This run uses the ASAP7 PDK with modified .lib files. The gates' delay, capacitance and power values were changed, so the results differ from those of the original ASAP7. The other PDK files (.lef, .gds, wire RC) are unchanged.

File: src/rtl/alu_share_arbiter_if.sv
// Bundle of requester, ALU and response signals for the shared add/sub ALU arbiter.
// master = requesters/ALU/consumer side, slave = arbiter side.
interface alu_share_arbiter_if #(
    parameter int unsigned NREQ = 4,
    parameter int unsigned ID_W = 2
);
    logic [NREQ-1:0]   req_valid;
    logic [4*NREQ-1:0] req_a;
    logic [4*NREQ-1:0] req_b;
    logic [NREQ-1:0]   req_sel;
    logic [NREQ-1:0]   req_ready;
    logic [3:0]        alu_a;
    logic [3:0]        alu_b;
    logic              alu_sel;
    logic [4:0]        alu_c;
    logic              rsp_valid;
    logic              rsp_ready;
    logic [4:0]        rsp_data;
    logic [ID_W-1:0]   rsp_id;
    logic              busy;
    logic [7:0]        op_count;

    modport master (
        output req_valid, req_a, req_b, req_sel, alu_c, rsp_ready,
        input  req_ready, alu_a, alu_b, alu_sel, rsp_valid, rsp_data, rsp_id, busy, op_count
    );

    modport slave (
        input  req_valid, req_a, req_b, req_sel, alu_c, rsp_ready,
        output req_ready, alu_a, alu_b, alu_sel, rsp_valid, rsp_data, rsp_id, busy, op_count
    );
endinterface

File: src/rtl/alu_share_arbiter.sv
// Round-robin arbiter sharing one external 4-bit add/sub ALU among NREQ requesters.
// One operation at a time: IDLE (grant) -> EXEC (capture ALU result) -> RESP (handshake).
module alu_share_arbiter #(
    parameter int unsigned NREQ = 4,
    parameter int unsigned ID_W = 2
) (
    input  logic                clk,
    input  logic                rst_n,
    alu_share_arbiter_if.slave  bus
);
    localparam int unsigned DW = 4;
    localparam int unsigned RW = 5;
    localparam int unsigned CW = 8;

    typedef enum logic [1:0] {
        S_IDLE = 2'd0,
        S_EXEC = 2'd1,
        S_RESP = 2'd2
    } state_t;

    state_t            r_state;
    state_t            w_next;
    logic [ID_W-1:0]   r_last_grant;
    logic [DW-1:0]     r_alu_a;
    logic [DW-1:0]     r_alu_b;
    logic              r_alu_sel;
    logic              r_rsp_valid;
    logic [RW-1:0]     r_rsp_data;
    logic [ID_W-1:0]   r_rsp_id;
    logic [CW-1:0]     r_op_count;

    logic [ID_W:0]     w_shift;
    logic [2*NREQ-1:0] w_rot;
    logic              w_found;
    logic [ID_W-1:0]   w_winner;
    logic [DW-1:0]     w_a;
    logic [DW-1:0]     w_b;
    logic              w_sel;
    logic [NREQ-1:0]   w_ready;
    logic              w_accept;
    logic              w_exec;
    logic              w_done;

    // Rotate the doubled valid vector so bit 0 is the requester after the last grant
    always_comb begin
        w_shift  = {1'b0, r_last_grant} + (ID_W+1)'(1);
        w_rot    = {bus.req_valid, bus.req_valid} >> w_shift;
        w_found  = 1'b0;
        w_winner = '0;
        for (int k = NREQ - 1; k >= 0; k--) begin
            if (w_rot[k]) begin
                w_found  = 1'b1;
                w_winner = ID_W'((int'(r_last_grant) + 1 + k) % NREQ);
            end
        end
    end

    // Operand mux and one-hot ready for the winner
    always_comb begin
        w_a     = '0;
        w_b     = '0;
        w_sel   = 1'b0;
        w_ready = '0;
        for (int i = 0; i < NREQ; i++) begin
            if (w_winner == ID_W'(i)) begin
                w_a        = bus.req_a[i*DW +: DW];
                w_b        = bus.req_b[i*DW +: DW];
                w_sel      = bus.req_sel[i];
                w_ready[i] = w_found && (r_state == S_IDLE);
            end
        end
    end

    always_ff @(posedge clk or negedge rst_n) begin
        if (!rst_n) begin
            r_state <= S_IDLE;
        end else begin
            r_state <= w_next;
        end
    end

    always_comb begin
        w_next   = r_state;
        w_accept = 1'b0;
        w_exec   = 1'b0;
        w_done   = 1'b0;
        case (r_state)
            S_IDLE: begin
                if (w_found) begin
                    w_accept = 1'b1;
                    w_next   = S_EXEC;
                end
            end
            S_EXEC: begin
                w_exec = 1'b1;
                w_next = S_RESP;
            end
            S_RESP: begin
                if (r_rsp_valid && bus.rsp_ready) begin
                    w_done = 1'b1;
                    w_next = S_IDLE;
                end
            end
            default: w_next = S_IDLE;
        endcase
    end

    // ALU operand registers only move on the accept edge
    always_ff @(posedge clk or negedge rst_n) begin
        if (!rst_n) begin
            r_last_grant <= ID_W'(NREQ - 1);
            r_alu_a      <= '0;
            r_alu_b      <= '0;
            r_alu_sel    <= 1'b0;
        end else if (w_accept) begin
            r_last_grant <= w_winner;
            r_alu_a      <= w_a;
            r_alu_b      <= w_b;
            r_alu_sel    <= w_sel;
        end
    end

    always_ff @(posedge clk or negedge rst_n) begin
        if (!rst_n) begin
            r_rsp_valid <= 1'b0;
            r_rsp_data  <= '0;
            r_rsp_id    <= '0;
            r_op_count  <= '0;
        end else begin
            if (w_exec) begin
                r_rsp_valid <= 1'b1;
                r_rsp_data  <= bus.alu_c;
                r_rsp_id    <= r_last_grant;
                if (r_op_count != CW'(255)) begin
                    r_op_count <= r_op_count + CW'(1);
                end
            end else if (w_done) begin
                r_rsp_valid <= 1'b0;
            end
        end
    end

    assign bus.req_ready = w_ready;
    assign bus.alu_a     = r_alu_a;
    assign bus.alu_b     = r_alu_b;
    assign bus.alu_sel   = r_alu_sel;
    assign bus.rsp_valid = r_rsp_valid;
    assign bus.rsp_data  = r_rsp_data;
    assign bus.rsp_id    = r_rsp_id;
    assign bus.busy      = (r_state != S_IDLE);
    assign bus.op_count  = r_op_count;
endmodule
File: src/flat_wrapper.sv
// flat-port wrapper written by rule: the top's interface ports become plain ports
module alu_share_arbiter_flat 
#(
    parameter int unsigned NREQ = 4,
    parameter int unsigned ID_W = 2
)
  (clk, rst_n, bus_req_valid, bus_req_a, bus_req_b, bus_req_sel, bus_alu_c, bus_rsp_ready, bus_req_ready, bus_alu_a, bus_alu_b, bus_alu_sel, bus_rsp_valid, bus_rsp_data, bus_rsp_id, bus_busy, bus_op_count);
  alu_share_arbiter_if #(.NREQ(NREQ), .ID_W(ID_W)) bus_i ();
  input  logic clk;
  input  logic rst_n;
  input wire logic [$bits(bus_i.req_valid)-1:0] bus_req_valid;
  input wire logic [$bits(bus_i.req_a)-1:0] bus_req_a;
  input wire logic [$bits(bus_i.req_b)-1:0] bus_req_b;
  input wire logic [$bits(bus_i.req_sel)-1:0] bus_req_sel;
  input wire logic [$bits(bus_i.alu_c)-1:0] bus_alu_c;
  input wire logic [$bits(bus_i.rsp_ready)-1:0] bus_rsp_ready;
  output wire logic [$bits(bus_i.req_ready)-1:0] bus_req_ready;
  output wire logic [$bits(bus_i.alu_a)-1:0] bus_alu_a;
  output wire logic [$bits(bus_i.alu_b)-1:0] bus_alu_b;
  output wire logic [$bits(bus_i.alu_sel)-1:0] bus_alu_sel;
  output wire logic [$bits(bus_i.rsp_valid)-1:0] bus_rsp_valid;
  output wire logic [$bits(bus_i.rsp_data)-1:0] bus_rsp_data;
  output wire logic [$bits(bus_i.rsp_id)-1:0] bus_rsp_id;
  output wire logic [$bits(bus_i.busy)-1:0] bus_busy;
  output wire logic [$bits(bus_i.op_count)-1:0] bus_op_count;
  assign bus_i.req_valid = bus_req_valid;
  assign bus_i.req_a = bus_req_a;
  assign bus_i.req_b = bus_req_b;
  assign bus_i.req_sel = bus_req_sel;
  assign bus_i.alu_c = bus_alu_c;
  assign bus_i.rsp_ready = bus_rsp_ready;
  assign bus_req_ready = bus_i.req_ready;
  assign bus_alu_a = bus_i.alu_a;
  assign bus_alu_b = bus_i.alu_b;
  assign bus_alu_sel = bus_i.alu_sel;
  assign bus_rsp_valid = bus_i.rsp_valid;
  assign bus_rsp_data = bus_i.rsp_data;
  assign bus_rsp_id = bus_i.rsp_id;
  assign bus_busy = bus_i.busy;
  assign bus_op_count = bus_i.op_count;
  alu_share_arbiter #(.NREQ(NREQ), .ID_W(ID_W)) u_core (.clk(clk), .rst_n(rst_n), .bus(bus_i));
endmodule
File: config.mk
export PLATFORM = asap7
export DESIGN_NAME = alu_share_arbiter_flat
export DESIGN_NICKNAME = d
export VERILOG_FILES = /design/src/rtl/alu_share_arbiter_if.sv /design/src/rtl/alu_share_arbiter.sv /design/src/flat_wrapper.sv
export SDC_FILE = /design/constraint.sdc
export NUM_CORES = 1
export LEC_CHECK = 0
export BUFFER_PORTS_ARGS = -buffer_cell BUFx2_ASAP7_75t_R
export CORE_ASPECT_RATIO = 1.1
export CORE_MARGIN = 0.5
export CORE_UTILIZATION = 40
export CORNER = WC
export CTS_BUF_LIST = BUFx8_ASAP7_75t_R
export DETAILED_ROUTE_END_ITERATION = 16
export HOLD_SLACK_MARGIN = 15.0
export PLACE_DENSITY = 0.79
export SETUP_SLACK_MARGIN = 10.0
export SLEW_MARGIN = 0
export SYNTH_ARGS = -nofsm -noshare
export SYNTH_HDL_FRONTEND = slang
export SYNTH_SLANG_ARGS = --single-unit
export WC_NLDM_LIB_FILES = /design/modified/asap7sc7p5t_AO_RVT_SS_nldm_211120.lib /design/modified/asap7sc7p5t_INVBUF_RVT_SS_nldm_220122.lib /design/modified/asap7sc7p5t_OA_RVT_SS_nldm_211120.lib /design/modified/asap7sc7p5t_SIMPLE_RVT_SS_nldm_211120.lib /design/modified/asap7sc7p5t_SEQ_RVT_SS_nldm_220123.lib
File: constraint.sdc
# times in ps, capacitances in fF
create_clock -name clk -period 600 [get_ports clk]
set_input_delay 120 -clock clk [delete_from_list [all_inputs] [get_ports clk]]
set_output_delay 120 -clock clk [all_outputs]
set_load 5 [all_outputs]
File: asap7_excerpts/config.mk
# From asap7/config.mk (excerpt)
# A value set with ?= is a default, which the design's own settings replace.
export DONT_USE_CELLS          = *x1p*_ASAP7* *xp*_ASAP7*
export DONT_USE_CELLS          += SDF* ICG*
export IO_PLACER_H             ?= M4
export IO_PLACER_V             ?= M5
export PLACE_DENSITY ?= 0.60
export MIN_ROUTING_LAYER       ?= M2
export MIN_CLK_ROUTING_LAYER   ?= M4
export MAX_ROUTING_LAYER       ?= M7
File: asap7_excerpts/tech.lef
# From asap7/lef/asap7_tech_1x_201209.lef (excerpt)
LAYER M2
  TYPE ROUTING ;
  DIRECTION HORIZONTAL ;
  WIDTH 0.018 ;
  PITCH 0.045 0.036 ;
END M2
LAYER M3
  TYPE ROUTING ;
  DIRECTION VERTICAL ;
  PITCH 0.036 ;
  WIDTH 0.018 ;
END M3
LAYER M4
  TYPE ROUTING ;
  DIRECTION HORIZONTAL ;
  PITCH 0.048 ;
  WIDTH 0.024 ;
END M4
LAYER M5
  TYPE ROUTING ;
  DIRECTION VERTICAL ;
  PITCH 0.048 ;
  WIDTH 0.024 ;
END M5
LAYER M6
  TYPE ROUTING ;
  DIRECTION HORIZONTAL ;
  PITCH 0.064 ;
  WIDTH 0.032 ;
END M6
LAYER M7
  TYPE ROUTING ;
  DIRECTION VERTICAL ;
  PITCH 0.064 ;
  WIDTH 0.032 ;
  TYPE ROUTING ;
  DIRECTION VERTICAL ;
END M7
# From asap7/lef/asap7sc7p5t_28_R_1x_220121a.lef (excerpt)
SITE asap7sc7p5t
  CLASS CORE ;
  SIZE 0.054 BY 0.270 ;
END asap7sc7p5t
File: asap7_excerpts/setRC.tcl
# From asap7/setRC.tcl (excerpt)
# kohm/um and fF/um, for estimates until the routed wires are extracted.
set_layer_rc -layer M2 -resistance 4.62311E-02 -capacitance 1.84542E-01
set_layer_rc -layer M3 -resistance 3.63251E-02 -capacitance 1.53955E-01
set_layer_rc -layer M4 -resistance 2.03083E-02 -capacitance 1.89434E-01
set_layer_rc -layer M5 -resistance 1.93005E-02 -capacitance 1.71593E-01
set_layer_rc -layer M6 -resistance 1.18619E-02 -capacitance 1.76146E-01
set_layer_rc -layer M7 -resistance 1.25311E-02 -capacitance 1.47030E-01
set_wire_rc -signal -resistance 3.23151E-02 -capacitance 1.73323E-01
set_wire_rc -clock -resistance 5.13971E-02 -capacitance 1.44549E-01
File: asap7_excerpts/modified/cells.lib
/* modified .lib: these are not the original PDK's values */
/* An excerpt, not the whole library; the values are the modified ones that the flow read. It holds,
   for a selection of cell families, the type with the most instances after synthesis of run 1. It
   also covers part of the worst setup path after synthesis of run 1. Some of that path's arcs have
   their delay table, with only the index points near the path's slews and loads. Where several
   tables fit an arc's edges, the slowest sets its delay; tables that set no delay on this path are
   left out. The other tables are samples, cut to their first index points. All files have the units
   and conditions of the first. Other cells, attributes and tables are omitted. */
/* /design/modified/asap7sc7p5t_AO_RVT_SS_nldm_211120.lib (modified) */
library (asap7sc7p5t_AO_RVT_SS_nldm_211120) {
  delay_model : table_lookup;
  capacitive_load_unit (1,ff);
  leakage_power_unit : "1pW";
  time_unit : "1ps";
  voltage_unit : "1V";
  nom_voltage : 0.63;
  lu_table_template (delay_template_7x7_x1) {
    variable_1 : input_net_transition;
    variable_2 : total_output_net_capacitance;
  }
  power_lut_template (power_template_7x7_x1) {
    variable_1 : input_transition_time;
    variable_2 : total_output_net_capacitance;
  }
  cell (AO221x1_ASAP7_75t_R) {
    area : 0.1458;
    leakage_power () {
      value : 1707.92;
    }
    pin (Y) {
      direction : output;
      function : "(A1 * A2) + (B1 * B2) + (C)";
      max_capacitance : 46.08;
      timing () {
        related_pin : "A1";
        timing_sense : positive_unate;
        timing_type : combinational;
        cell_rise (delay_template_7x7_x1) {
          index_1 ("5, 10, 20");
          index_2 ("0.72, 1.44, 2.88");
          values ( \
            "38.6471, 44.7085, 55.2659", \
            "40.1585, 46.2332, 56.7996", \
            "43.4618, 49.5284, 60.083" \
          );
        }
      }
      internal_power () {
        related_pin : "C";
        when : "(!A1 * !A2 * !B1 * !B2)";
        rise_power (power_template_7x7_x1) {
          index_1 ("5, 10, 20");
          index_2 ("0.72, 1.44");
          values ( \
            "0.116572, 0.120594", \
            "0.114721, 0.118843", \
            "0.11044, 0.113903" \
          );
        }
      }
    }
    pin (A1) {
      direction : input;
      capacitance : 0.489614;
    }
    pin (A2) {
      direction : input;
      capacitance : 0.453228;
    }
    pin (B1) {
      direction : input;
      capacitance : 0.541695;
    }
    pin (B2) {
      direction : input;
      capacitance : 0.505188;
    }
    pin (C) {
      direction : input;
      capacitance : 0.501642;
    }
  }
}
/* /design/modified/asap7sc7p5t_INVBUF_RVT_SS_nldm_220122.lib (modified) */
library (asap7sc7p5t_INVBUF_RVT_SS_nldm_211120) {
  lu_table_template (delay_template_7x7_x1) {
    variable_1 : input_net_transition;
    variable_2 : total_output_net_capacitance;
  }
  cell (BUFx2_ASAP7_75t_R) {
    area : 0.0729;
    leakage_power () {
      value : 1885.9;
    }
    pin (Y) {
      direction : output;
      function : "A";
      max_capacitance : 92.16;
      timing () {
        related_pin : "A";
        timing_sense : positive_unate;
        timing_type : combinational;
        cell_rise (delay_template_7x7_x1) {
          index_1 ("20, 40");
          index_2 ("2.88, 5.76, 11.52, 23.04");
          values ( \
            "27.0812, 34.5267, 48.9181, 77.4089", \
            "32.3368, 39.7893, 54.1161, 82.6141" \
          );
        }
      }
    }
    pin (A) {
      direction : input;
      capacitance : 0.592605;
    }
  }
  cell (INVx1_ASAP7_75t_R) {
    area : 0.04374;
    leakage_power () {
      value : 968.806;
    }
    pin (Y) {
      direction : output;
      function : "!A";
      max_capacitance : 46.08;
      timing () {
        related_pin : "A";
        timing_sense : negative_unate;
        timing_type : combinational;
        cell_rise (delay_template_7x7_x1) {
          index_1 ("5, 10, 20");
          index_2 ("0.72, 1.44");
          values ( \
            "7.2533, 10.675", \
            "8.54502, 11.9903", \
            "11.1033, 14.621" \
          );
        }
      }
    }
    pin (A) {
      direction : input;
      capacitance : 0.654006;
    }
  }
}
/* /design/modified/asap7sc7p5t_OA_RVT_SS_nldm_211120.lib (modified) */
library (asap7sc7p5t_OA_RVT_SS_nldm_211120) {
  lu_table_template (delay_template_7x7_x1) {
    variable_1 : input_net_transition;
    variable_2 : total_output_net_capacitance;
  }
  cell (OA211x2_ASAP7_75t_R) {
    area : 0.11664;
    leakage_power () {
      value : 1952.91;
    }
    pin (Y) {
      direction : output;
      function : "(A1 * B * C) + (A2 * B * C)";
      max_capacitance : 92.16;
      timing () {
        related_pin : "C";
        timing_sense : positive_unate;
        timing_type : combinational;
        when : "(A1 * A2 * B)";
        cell_fall (delay_template_7x7_x1) {
          index_1 ("10, 20");
          index_2 ("1.44, 2.88, 5.76");
          values ( \
            "68.267, 75.8051, 87.6296", \
            "72.307, 79.8575, 91.6238" \
          );
        }
      }
    }
    pin (A1) {
      direction : input;
      capacitance : 0.615424;
    }
    pin (A2) {
      direction : input;
      capacitance : 0.654708;
    }
    pin (B) {
      direction : input;
      capacitance : 0.496321;
    }
    pin (C) {
      direction : input;
      capacitance : 0.510212;
    }
  }
}
/* /design/modified/asap7sc7p5t_SIMPLE_RVT_SS_nldm_211120.lib (modified) */
library (asap7sc7p5t_SIMPLE_RVT_SS_nldm_211120) {
  lu_table_template (delay_template_7x7_x1) {
    variable_1 : input_net_transition;
    variable_2 : total_output_net_capacitance;
  }
  power_lut_template (power_template_7x7_x1) {
    variable_1 : input_transition_time;
    variable_2 : total_output_net_capacitance;
  }
  cell (AND2x2_ASAP7_75t_R) {
    area : 0.08748;
    pin (Y) {
      direction : output;
      function : "(A * B)";
      max_capacitance : 92.16;
      timing () {
        related_pin : "A";
        timing_sense : positive_unate;
        timing_type : combinational;
        cell_fall (delay_template_7x7_x1) {
          index_1 ("40, 80, 160");
          index_2 ("1.44, 2.88");
          values ( \
            "32.1567, 35.7544", \
            "41.3746, 45.1507", \
            "53.7705, 57.9156" \
          );
        }
      }
    }
    pin (A) {
      direction : input;
      capacitance : 0.57727;
    }
    pin (B) {
      direction : input;
      capacitance : 0.632601;
    }
  }
  cell (AND3x1_ASAP7_75t_R) {
    area : 0.08748;
    leakage_power () {
      value : 1236.4;
    }
    pin (Y) {
      direction : output;
      function : "(A * B * C)";
      max_capacitance : 46.08;
      internal_power () {
        related_pin : "C";
        rise_power (power_template_7x7_x1) {
          index_1 ("5, 10");
          index_2 ("0.72, 1.44, 2.88");
          values ( \
            "0.107425, 0.111417, 0.115522", \
            "0.104862, 0.108765, 0.112866" \
          );
        }
      }
    }
    pin (A) {
      direction : input;
      capacitance : 0.707782;
    }
    pin (B) {
      direction : input;
      capacitance : 0.659362;
    }
    pin (C) {
      direction : input;
      capacitance : 0.658342;
    }
  }
  cell (NAND2x1_ASAP7_75t_R) {
    area : 0.08748;
    leakage_power () {
      value : 1244.28;
    }
    pin (Y) {
      direction : output;
      function : "(!A) + (!B)";
      max_capacitance : 46.08;
      timing () {
        related_pin : "A";
        timing_sense : negative_unate;
        timing_type : combinational;
        cell_rise (delay_template_7x7_x1) {
          index_1 ("10, 20, 40");
          index_2 ("1.44, 2.88");
          values ( \
            "16.6184, 23.8647", \
            "19.343, 26.5896", \
            "25.058, 32.4304" \
          );
        }
      }
    }
    pin (A) {
      direction : input;
      capacitance : 0.934148;
    }
    pin (B) {
      direction : input;
      capacitance : 0.933688;
    }
  }
  cell (NOR2x1_ASAP7_75t_R) {
    area : 0.08748;
    leakage_power () {
      value : 1433.68;
    }
    pin (Y) {
      direction : output;
      function : "(!A * !B)";
      max_capacitance : 46.08;
      timing () {
        related_pin : "B";
        timing_sense : negative_unate;
        timing_type : combinational;
        cell_fall (delay_template_7x7_x1) {
          index_1 ("40, 80");
          index_2 ("2.88, 5.76");
          values ( \
            "27.8224, 39.3976", \
            "38.0273, 51.9884" \
          );
        }
      }
    }
    pin (A) {
      direction : input;
      capacitance : 1.20346;
    }
    pin (B) {
      direction : input;
      capacitance : 1.22324;
    }
  }
  cell (OR3x1_ASAP7_75t_R) {
    area : 0.08748;
    leakage_power () {
      value : 1333.93;
    }
    pin (Y) {
      direction : output;
      function : "(A) + (B) + (C)";
      max_capacitance : 46.08;
      timing () {
        related_pin : "C";
        timing_sense : positive_unate;
        timing_type : combinational;
        cell_fall (delay_template_7x7_x1) {
          index_1 ("10, 20");
          index_2 ("0.72, 1.44, 2.88");
          values ( \
            "39.412, 44.3333, 52.3865", \
            "41.1979, 46.1116, 54.1469" \
          );
        }
      }
    }
    pin (A) {
      direction : input;
      capacitance : 0.532704;
    }
    pin (B) {
      direction : input;
      capacitance : 0.495576;
    }
    pin (C) {
      direction : input;
      capacitance : 0.496081;
    }
  }
  cell (TIEHIx1_ASAP7_75t_R) {
    area : 0.04374;
    leakage_power () {
      value : 1.18495;
    }
    pin (H) {
      direction : output;
      function : "1";
    }
  }
  cell (XNOR2x2_ASAP7_75t_R) {
    area : 0.16038;
    leakage_power () {
      value : 3804.75;
    }
    pin (Y) {
      direction : output;
      function : "(A * B) + (!A * !B)";
      max_capacitance : 92.16;
      timing () {
        related_pin : "A";
        timing_sense : positive_unate;
        timing_type : combinational;
        when : "B";
        cell_rise (delay_template_7x7_x1) {
          index_1 ("5, 10");
          index_2 ("1.44, 2.88");
          values ( \
            "39.3156, 46.5713", \
            "40.9472, 48.2055" \
          );
        }
      }
    }
    pin (A) {
      direction : input;
      capacitance : 1.09165;
    }
    pin (B) {
      direction : input;
      capacitance : 1.03914;
    }
  }
}
/* /design/modified/asap7sc7p5t_SEQ_RVT_SS_nldm_220123.lib (modified) */
library (asap7sc7p5t_SEQ_RVT_SS_nldm_220123) {
  lu_table_template (delay_template_7x7) {
    variable_1 : input_net_transition;
    variable_2 : total_output_net_capacitance;
  }
  power_lut_template (passive_power_template_7x1) {
    variable_1 : input_transition_time;
  }
  cell (DFFASRHQNx1_ASAP7_75t_R) {
    area : 0.37908;
    leakage_power () {
      value : 3003.29;
    }
    pin (QN) {
      direction : output;
      function : "IQN";
      max_capacitance : 46.08;
      timing () {
        related_pin : "CLK";
        timing_sense : non_unate;
        timing_type : rising_edge;
        cell_fall (delay_template_7x7) {
          index_1 ("5, 10, 20");
          index_2 ("2.88, 5.76, 11.52");
          values ( \
            "128.829, 154.311, 194.816", \
            "131.13, 156.595, 197.145", \
            "135.697, 161.173, 201.698" \
          );
        }
      }
    }
    pin (CLK) {
      direction : input;
      capacitance : 0.624934;
      internal_power () {
        when : "(!D * !RESETN * !SETN * !QN)";
        rise_power (passive_power_template_7x1) {
          index_1 ("5, 10");
          values ( \
            "0.229249, 0.227552" \
          );
        }
      }
    }
    pin (D) {
      direction : input;
      capacitance : 0.760048;
    }
    pin (RESETN) {
      direction : input;
      capacitance : 1.0138;
    }
    pin (SETN) {
      direction : input;
      capacitance : 1.47803;
    }
    ff (IQN,IQNN) {
      clear : "!SETN";
      clocked_on : "CLK";
      next_state : "!D";
      preset : "!RESETN";
    }
  }
}
The following results are with the modified .lib, not the original.
---- Word level (Yosys, flattened, before mapping) ----
Cells that the tools add are included.
Widths: inputs -> output; s select.
storage, ports and cells
  word-level logic and storage cells ...... 66
  flip-flop bits (word level) ............. 29
  output and inout bits ................... 30
  input bits .............................. 48
operators by class
  reductions and logical operators ........ 8
  multiplexer cells ....................... 34
  eq/ne operators ......................... 8
  $add $sub $neg .......................... 6
  shifts and indexed selects .............. 1
operator list
  operator             number
  $mux 4               8
  $mux 1               19
  $mux 2               6
  $add 8x1->8 const B  1
  $ne 8x8->1 const B   1
  $shr 8x3->4          1
  $eq 2x2->1 const B   3
  $pmux 2 s3           1
  $add 2x1->2 const B  2
  $add 2x2->2 const B  2
  $eq 2x1->1 const B   2
  $logic_not 2->1      2
  $ne 2x1->1 const B   2
  $reduce_and 2->1     2
  $reduce_bool 2->1    2
  $add 2x1->3 const B  1
  $logic_and 1x1->1    2

---- Longest topological paths before layout ----
Gate-level depths: netlist of run 1.
  depth in word-level cells ............... 11
  mapped depth ............................ 9
  depth with buffers taken out ............ 7

---- Worst setup path after synthesis of run 1 ----
Ideal clock, no wire load.
  kind .................................... reg-to-output
  start point ............................. register u_core.r_last_grant[0]
  end point ............................... output bus_req_ready[2]
  setup slack ............................. 97.2 ps
  arrival time ............................ 382.8 ps
  buffers on the path ..................... 1
  cell stages (with the launch flop) ...... 7
  required time ........................... 480.0 ps
  path through ............................ DFFASRHQNx1 -> AND2x2 -> OR3x1 -> OA211x2 -> NAND2x1 -> BUFx2 -> NOR2x1
on the way
  longest elaborated chain between the ends .. 8
  elaborated cells between the ends (all ways) .. 17
  classes of those cells .................. add/sub (5); eq/ne (1); shift (1); mux (9); reduce/logical (1)
ends and longest elaborated chain
  element                                                 RTL line                                          source
  from (decl)                                             alu_share_arbiter.sv:23                           logic [ID_W-1:0] r_last_grant;
  from (signal assigned)                                  alu_share_arbiter.sv:111                          r_last_grant <= ID_W'(NREQ - 1);
  from (signal assigned)                                  alu_share_arbiter.sv:116                          r_last_grant <= w_winner;
  $add 2x1->2 / $add 2x1->3 (equally long branches)       alu_share_arbiter.sv:53, alu_share_arbiter.sv:46
  $add 2x2->2 / $shr 8x3->4 (equally long branches)       alu_share_arbiter.sv:53, alu_share_arbiter.sv:47
  $mux 2 / $mux 1 (equally long branches) (4 in series)   alu_share_arbiter.sv:51                           if (w_rot[k]) begin
  $eq 2x2->1 / $logic_and 1x1->1 (equally long branches)  alu_share_arbiter.sv:65, alu_share_arbiter.sv:69
  $mux 1 (*)                                              alu_share_arbiter.sv:65                           if (w_winner == ID_W'(i)) begin
  to (decl)                                               flat_wrapper.sv:17                                output wire logic [$bits(bus_i.req_ready)-1:0] bus_req_ready;
Every way passes the cells marked *; elsewhere a longest branch is shown, timed or not.

---- Final worst setup path of run 1 ----
  start point ............................. register u_core.r_last_grant[0]
  end point ............................... output bus_req_ready[3]
Same word-level chain as after synthesis.

---- Cells and area after synthesis of run 1, for the excerpt's cell types ----
instances and area
  library cell                   number  area of all instances (µm²)
  INVx1                          34      1.487
  DFFASRHQNx1                    29      10.993
  AND3x1                         26      2.274
  AO221x1                        17      2.479
  OA211x2                        11      1.283
  BUFx2                          11      0.802
  NAND2x1                        7       0.612
  OR3x1                          6       0.525
  AND2x2                         5       0.437
  XNOR2x2                        4       0.642
  NOR2x1                         4       0.350
  TIEHIx1                        1       0.044
  types not in the excerpt (12)  33      3.674
  total                          188     25.602

---- Worst setup path after synthesis of run 1, arc by arc ----
Ideal clock, no wire load.
start of the path
  kind .................................... reg-to-output
  launch clock arrival .................... 0.0 ps
arc by arc
  library cell  pins     transitions  slew at the input (ps)  output load (fF)  arc delay (ps)  output arrival (ps)
  DFFASRHQNx1   CLK->QN  rise->fall   0.0                     3.73              134.0           134.0
  AND2x2        A->Y     fall->fall   84.4                    0.50              39.6            173.6
  OR3x1         C->Y     fall->fall   10.6                    0.50              38.0            211.6
  OA211x2       C->Y     fall->fall   14.9                    1.36              69.8            281.4
  NAND2x1       A->Y     fall->rise   28.9                    1.59              22.6            304.1
  BUFx2         A->Y     rise->rise   27.6                    7.51              40.9            345.0
  NOR2x1        B->Y     rise->fall   45.1                    5.00              37.9            382.8
end of the path
  arrival time ............................ 382.8 ps
  required time ........................... 480.0 ps
  setup slack ............................. 97.2 ps

The following results are with the modified .lib, not the original.
==> impl_metrics.yaml, run 1 <==
timing:
  tightest_slew_ps: 207
  timing.fmax_ghz: 1.76
  postLayoutSetupSlackWorst_ps: 30.5
  timing.final.crit_share_pct: 94.9
  rsz0062_at_grt: "no"
  fin_crit_ps: 570
  hold_slack_ps: 90.0
  finalHoldViolCount: 0
  slew_viol_final: 0
  fin_skew_ps: 3.01
  slew_headroom_pct: 35.4
  tns_ps: 0
  setup-violations-final: 0
placed_design:
  dp_hpwl_um: 414
  dp_slack_ps: 65.8
  placedCellCount: 347
  io_buffers: 77
  dpl-instance-area_um2: 33.6
  gp_congestion: 0.555
global_route:
  grt_pass1_wl_um: 860
  grt-ovfl-total: 0
  groute.usage.overall_pct: 8.21
  grt_max_degree: 30
  grt_pass1_vias: 2046
cells_and_area:
  final_cells: 356
  nNetsFinal: 343
  nFillCells: 342
  final_cell_mix: "BUFx2, INVx1, DFFASRHQNx1, TIEHIx1, AND3x1"
  drive_gt1_share_pct: 41.6
  stdcell_area_um2: 34.8
  final_common_cell: "BUFx2"
  n_antenna_cell: 0
  layout-area-overhead-vs-synth_pct: 35.9
synthesis:
  yosys_warnings: 1
  syn_inst: 188
  syn_area_um2: 25.6
  seq_area_frac_synth_pct: 42.9
  synth.avg_cell_area_um2: 0.136
  ys_ff_latch: 29
  ys_types: 24
setup_path:
  startpoint_type: "flop"
  critPathKind: "flop to output pin"
  end_kind: "output pin"
  worstPathMaxFanout: 12
  cp.required_ps: 480
  worstPathArrival_ps: 450
clock_network:
  clk_pin_slew_ps: 19
  cts_tree: "built"
  numClockSinks: 29
  ctsLongestPathBuffers: 2
  cts_resized: 0
  cts_inserted_buffers: 5
  htreeDepth: 2
  clock_latency_ps: 52
  cts-root-buf: "BUFx8"
die:
  rows: 30
  boundaryPins: 78
  die_y_um: 9.39
  initial_utilization_pct: 41.8
  die-area_um2: 81.0
  core-area_um2: 61.2
  fp.dieW_um: 8.63
flow_run:
  maxCapViolations: 0
route:
  dr_total_vias: 2135
  first_iter_violations: 63
  wirelength_um: 525
  drc_errors: 0
  wl_per_cell_um: 1.47
  postRouteAntennaNets: 0
  dr.pass1.iters: 4
  post_drt_via_cell_ratio: 6.00
min_path:
  min_path_type: "input pin to asynchronous set/reset pin"
power_and_ir_drop:
  power_density_mw_per_mm2: 10200
  leakage_nw: 307
  peakVddDrop_mv: 2.29
run_status:
  outcome: "finished, final reports clean"
[report_power, final]
part	switching, mW	leakage (nW)	internal, mW
Clock	0.0224	21.8	0.0301
Sequential	0.0146	52.9	0.0826
Combinational	0.113	232	0.0919
Total	0.150	307	0.205
[state kept, by name, summed over array words and instances, names as in the netlist]
| register | flops |
|---|---|
| u_core.bus.rsp_data | 5 |
| u_core.bus.rsp_valid | 1 |
| u_core.bus.rsp_id | 2 |
| u_core.r_state | 2 |
| u_core.r_last_grant | 2 |
| u_core.bus.alu_b | 4 |
| u_core.bus.alu_a | 4 |
| u_core.bus.alu_sel | 1 |
| u_core.bus.op_count | 8 |
[Yosys cell counts]
cell,instances,area share (%)
INVx1,34,5.8
DFFASRHQNx1,29,43
AND3x1,26,8.9
AO221x1,17,9.7
BUFx2,11,3.1
OA211x2,11,5.0
AO21x1,9,3.1
NAND2x1,7,2.4
OR3x1,6,2.1
AND2x2,5,1.7
NOR2x1,4,1.4
OA21x2,4,1.6
XNOR2x2,4,2.5
NAND3x1,3,1.9
OAI21x1,3,1.4
OR2x2,3,1.0
AOI22x1,2,1.1
BUFx5,2,0.91
OR4x1,2,0.80
OR5x1,2,0.91
AO221x2,1,0.63
BUFx6f,1,0.57
OR2x4,1,0.46
TIEHIx1,1,0.17
[metal layers]
metal / share of wire, % / wire, µm / track usage, % / up-vias
M7: 0 / 0 / 0 / -
M6: 0 / 0 / 0 / 0
M5: 4.4 / 23 / 2.82 / 0
M4: 13 / 69 / 3.71 / 34
M3: 47 / 246 / 16.1 / 172
M2: 35 / 185 / 17.6 / 1089
M1: - / - / - / 840
[logic make-up (layout without fill, tap and decap cells)]
family	after synthesis	after routing	share of synthesized area, %
buffers and inverters	48	128	10.4
and+or+nand+nor	59	59	21.5
other	1	29	0.171
xor gates and xnor gates	4	4	2.51
DFF	29	29	42.9
AOI/OAI and AO/OA	47	47	22.5
[layout make-up]
class / instances / area (µm²) / share of cell area [%]
clock buffers: 5 / 0.875 / 2.51
clock inverters: 3 / 0.248 / 0.712
inverters: 34 / 1.49 / 4.27
multi-input cells: 110 / 11.9 / 34.2
flip-flops and latches: 29 / 11.0 / 31.6
well taps: 60 / 1.75 / 5.03
tie cells: 29 / 1.27 / 3.65
repair buffers: 86 / 6.27 / 18.0
[worst max-delay path: stages (launching register included)]
cell	delay (ps)
DFFASRHQNx1	121
AND2x2	34
OR3x1	39
OA211x2	72
NAND2x1	66
NOR2x1	28
BUFx2	36
[final timing paths]
| kind | endpoint | cells past startpoint | start | slack [ps] |
|---|---|---|---|---|
| worst max-delay path | bus_req_ready[3] | 6 | u_core.r_last_grant[0] | 30 |
| worst min-delay path | u_core.bus.op_count[6] | 1 | rst_n | 90 |
| worst max register to register | u_core.bus.alu_a[1] | 8 | u_core.r_last_grant[1] | 108 |
| worst min register to register | u_core.bus.rsp_data[2] | 2 | u_core.bus.rsp_data[2] | 116 |
| max in group asynchronous | u_core.r_last_grant[1] | 1 | rst_n | 397 |
| min in group clk | u_core.bus.rsp_data[2] | 3 | bus_alu_c[2] | 105 |
[per-stage QoR]
stage,utilization [%],power (mW)
after floorplan,-,0.262
final,56.8,0.355
after global routing,56.8,0.367
after CTS,56.7,0.355
after detailed placement,54.9,0.302
after global placement,54.9,0.301
[timing repair]
item	4_1_cts	5_1_grt
endpoints found under the setup margin	0	2
hold buffers	0	0
setup buffers	0	1
No activity file was read; power rests on OpenSTA's default activity.
==> run 2, diff against run 1 <==
--- a/config.mk
+++ b/config.mk
@@ -5,6 +5,7 @@
 export SDC_FILE = /design/constraint.sdc
 export NUM_CORES = 1
 export LEC_CHECK = 0
+export ABC_AREA = 1
 export BUFFER_PORTS_ARGS = -buffer_cell BUFx2_ASAP7_75t_R
 export CORE_ASPECT_RATIO = 1.1
 export CORE_MARGIN = 0.5
@@ -13,7 +14,7 @@
 export CTS_BUF_LIST = BUFx8_ASAP7_75t_R
 export DETAILED_ROUTE_END_ITERATION = 16
 export HOLD_SLACK_MARGIN = 15.0
-export PLACE_DENSITY = 0.79
+export PLACE_DENSITY = 0.76
 export SETUP_SLACK_MARGIN = 10.0
 export SLEW_MARGIN = 0
 export SYNTH_ARGS = -nofsm -noshare
The following results are with the modified .lib, not the original.
==> run 2 against run 1 <==
  * Global-route usage decreased by 0.69 points
  * Via count grew 13%
  * Fmax down 0.11%
  * Register-to-register slack got worse by 23 ps
  * Final cell count rose by 24%
  * Worst hold slack better by 2.2 ps
  * Utilization down 3.9 points
  * Sequential share of layout area is 6.6 points lower
  * Synthesized cell count is 36% higher
  * Critical path depth up 6
  * Die area is 30% higher
  * Non-clock buffer count grew 3
==> impl_metrics.yaml, run 2 <==
synthesis:
  yosysMostFrequentCell: "NAND3x1"
  synth_largest_area_cell: "DFFASRHQNx1"
  ys.flop_type: "DFFASRHQNx1"
  syn_inst: 255
  synth.avg_cell_area_um2: 0.135
  post-synth-top-area-fraction_pct: 31.9
  ys_ff_latch: 29
  syn_area_um2: 34.5
  ys_types: 21
  yosys_warnings: 1
  synth_common_cells: "NAND3x1, INVx1, DFFASRHQNx1"
  seq_area_frac_synth_pct: 31.9
  netlist_top_cells_area: "DFFASRHQNx1, NAND3x1, AOI21x1"
  async_reset_ff_share_pct: 100
die:
  die_y_um: 10.7
  die-area_um2: 106
  initial_utilization_pct: 41.4
  core-area_um2: 83.2
  fp.dieW_um: 9.85
  boundaryPins: 78
  rows: 35
placed_design:
  io_buffers: 77
  dp_hpwl_um: 503
  gp_congestion: 0.510
timing:
  slew_headroom_pct: 34.4
  finalHoldViolCount: 0
  slew_viol_final: 0
  rsz0062_at_grt: "no"
  fin_crit_ps: 570
  timing.fmax_ghz: 1.75
  fin_skew_ps: 2.40
  tightest_slew_ps: 210
  setup-violations-final: 0
  timing.final.crit_share_pct: 95.0
  tns_ps: 0
route:
  wl_per_cell_um: 1.36
  drc_errors: 0
  post_drt_via_cell_ratio: 5.48
  wl_m3_um: 298
  wirelength_um: 600
  dr.pass1.iters: 2
  postRouteAntennaNets: 0
  m4_length_um: 59
  dr_total_vias: 2409
  first_iter_violations: 32
  wl_m2_um: 224
global_route:
  grt-ovfl-total: 0
  use_m3_pct: 15.6
  gr-usage-m2_pct: 16.0
  grt_max_degree: 30
  m4_usage_pct: 3.36
  grt_pass1_wl_um: 1030
  groute.usage.overall_pct: 7.52
  grt_busiest_layer: "M2"
  grt_pass1_vias: 2378
setup_path:
  r2r-start: "u_core.r_last_grant[0]"
  startpoint_type: "flop"
  end_kind: "output pin"
  reg2reg_depth: 14
  worstSetupEndpoint: "bus_req_ready[1]"
  worstPathMaxFanout: 10
  critPathKind: "flop to output pin"
  crit_path_top_delay_cell: "DFFASRHQNx1"
  path_cells: "BUFx3 -> INVx8 -> NAND2x2 -> NAND2x1 -> INVx1 -> NOR2x1 -> NOR2x1 -> NAND2x2 -> NAND2x1 -> NAND2x2 -> AND3x1 -> BUFx2"
  slowest_delay_ps: 105
  critical_path.most_common_cell: "NAND2x2"
  reg2reg_slack_ps: 86
  worstPathArrival_ps: 450
  cp.required_ps: 480
  cp-startpoint: "u_core.r_last_grant[0]"
  reg2reg_to: "u_core.bus.alu_sel"
clock_network:
  clock_latency_ps: 51
  cts_tree: "built"
  clk_pin_slew_ps: 18
  numClockSinks: 29
  cts-root-buf: "BUFx8"
  htreeDepth: 2
  postCtsHoldBufs: 0
  cts_inserted_buffers: 5
  ctsLongestPathBuffers: 2
cells_and_area:
  final_common_cell: "BUFx2"
  final_cell_mix: "BUFx2, NAND3x1, INVx1"
  fin_util_pct: 52.9
  drive_gt1_share_pct: 35.7
  largest_reg_flops: 8
  n_antenna_cell: 0
  nNetsFinal: 417
  layout-area-overhead-vs-synth_pct: 27.7
run_status:
  outcome: "finished, final reports clean"
flow_run:
  maxCapViolations: 0
min_path:
  min_path_type: "input pin to asynchronous set/reset pin"
==> run 2: cell count changes after synthesis, sizes merged, moves of 8 or more <==
cell	before	now
NAND2	7	31
AOI21	0	19
AO21	9	17
INV	34	50
AO221	18	0
OA211	11	0
AND3	26	10
NAND3	3	46
NOR2	4	25
==> run 2: worst min path at each step <==
stage	endpoint	cells past startpoint
after floorplan	u_core.r_last_grant[0]	0
after global placement	u_core.bus.alu_b[0]	3
after detailed placement	u_core.bus.alu_b[0]	3
after CTS	u_core.bus.rsp_data[0]	2
after global routing	u_core.bus.rsp_data[0]	2
final	u_core.bus.rsp_data[4]	1
==> run 2: repair_timing <==
item	in CTS	in global routing
setup buffers	1	3
resized for setup	2	0
gates cloned	0	0
pin swaps	1	1
setup endpoints to repair	4	1
==> run 2: metrics by stage <==
step	instance area, µm²	instances	setup WS [ps]	hold WS (ps)
2_1_floorplan	35.7	283	68.6	66.9
3_3_place_gp	42.5	428	65.3	112
3_5_place_dp	42.5	428	59.2	112
4_1_cts	43.8	437	16.1	93.2
5_1_grt	44.0	440	15.0	92.5
6_report	44.0	440	29.9	92.2
==> run 2: critical path: cells and delay by family (launching register included) <==
kind,cells,cell delay (ps)
buffers and inverters,4,110
DFF,1,105
and+or+nand+nor,8,178
==> run 2: kinds of logic (layout without fill, tap and decap cells) <==
group | count (synthesis) | after routing | share of synthesized area (%)
AND/OR/NAND/NOR | 122 | 122 | 43.1
buffers and inverters | 60 | 147 | 10.8
AO/OA/AOI/OAI | 36 | 36 | 10.7
flip-flops | 29 | 29 | 31.9
XOR/XNOR | 7 | 7 | 3.30
other | 1 | 29 | 0.127
==> run 2: cell type report <==
class	count	area [µm²]
clock buffer	5	0.875
clock inverter	3	0.190
fill	452	39.2
inverter	50	2.35
multi-input combinational	165	19.7
sequential	29	11.0
tap	70	2.04
tie	29	1.27
timing repair buffer	89	6.55
==> run 2: per-layer routing <==
layer  vias up  part of all wire (%)
M1         992                     -
M2        1264                    37
M3         123                    50
M4          30                   9.8
M5           0                   2.8
M6           0                     0
M7           -                     0
Power of run 2 is left out: the tool's default activity adds up to more than one toggle a clock period on the data nets, which glitch-free logic cannot reach.
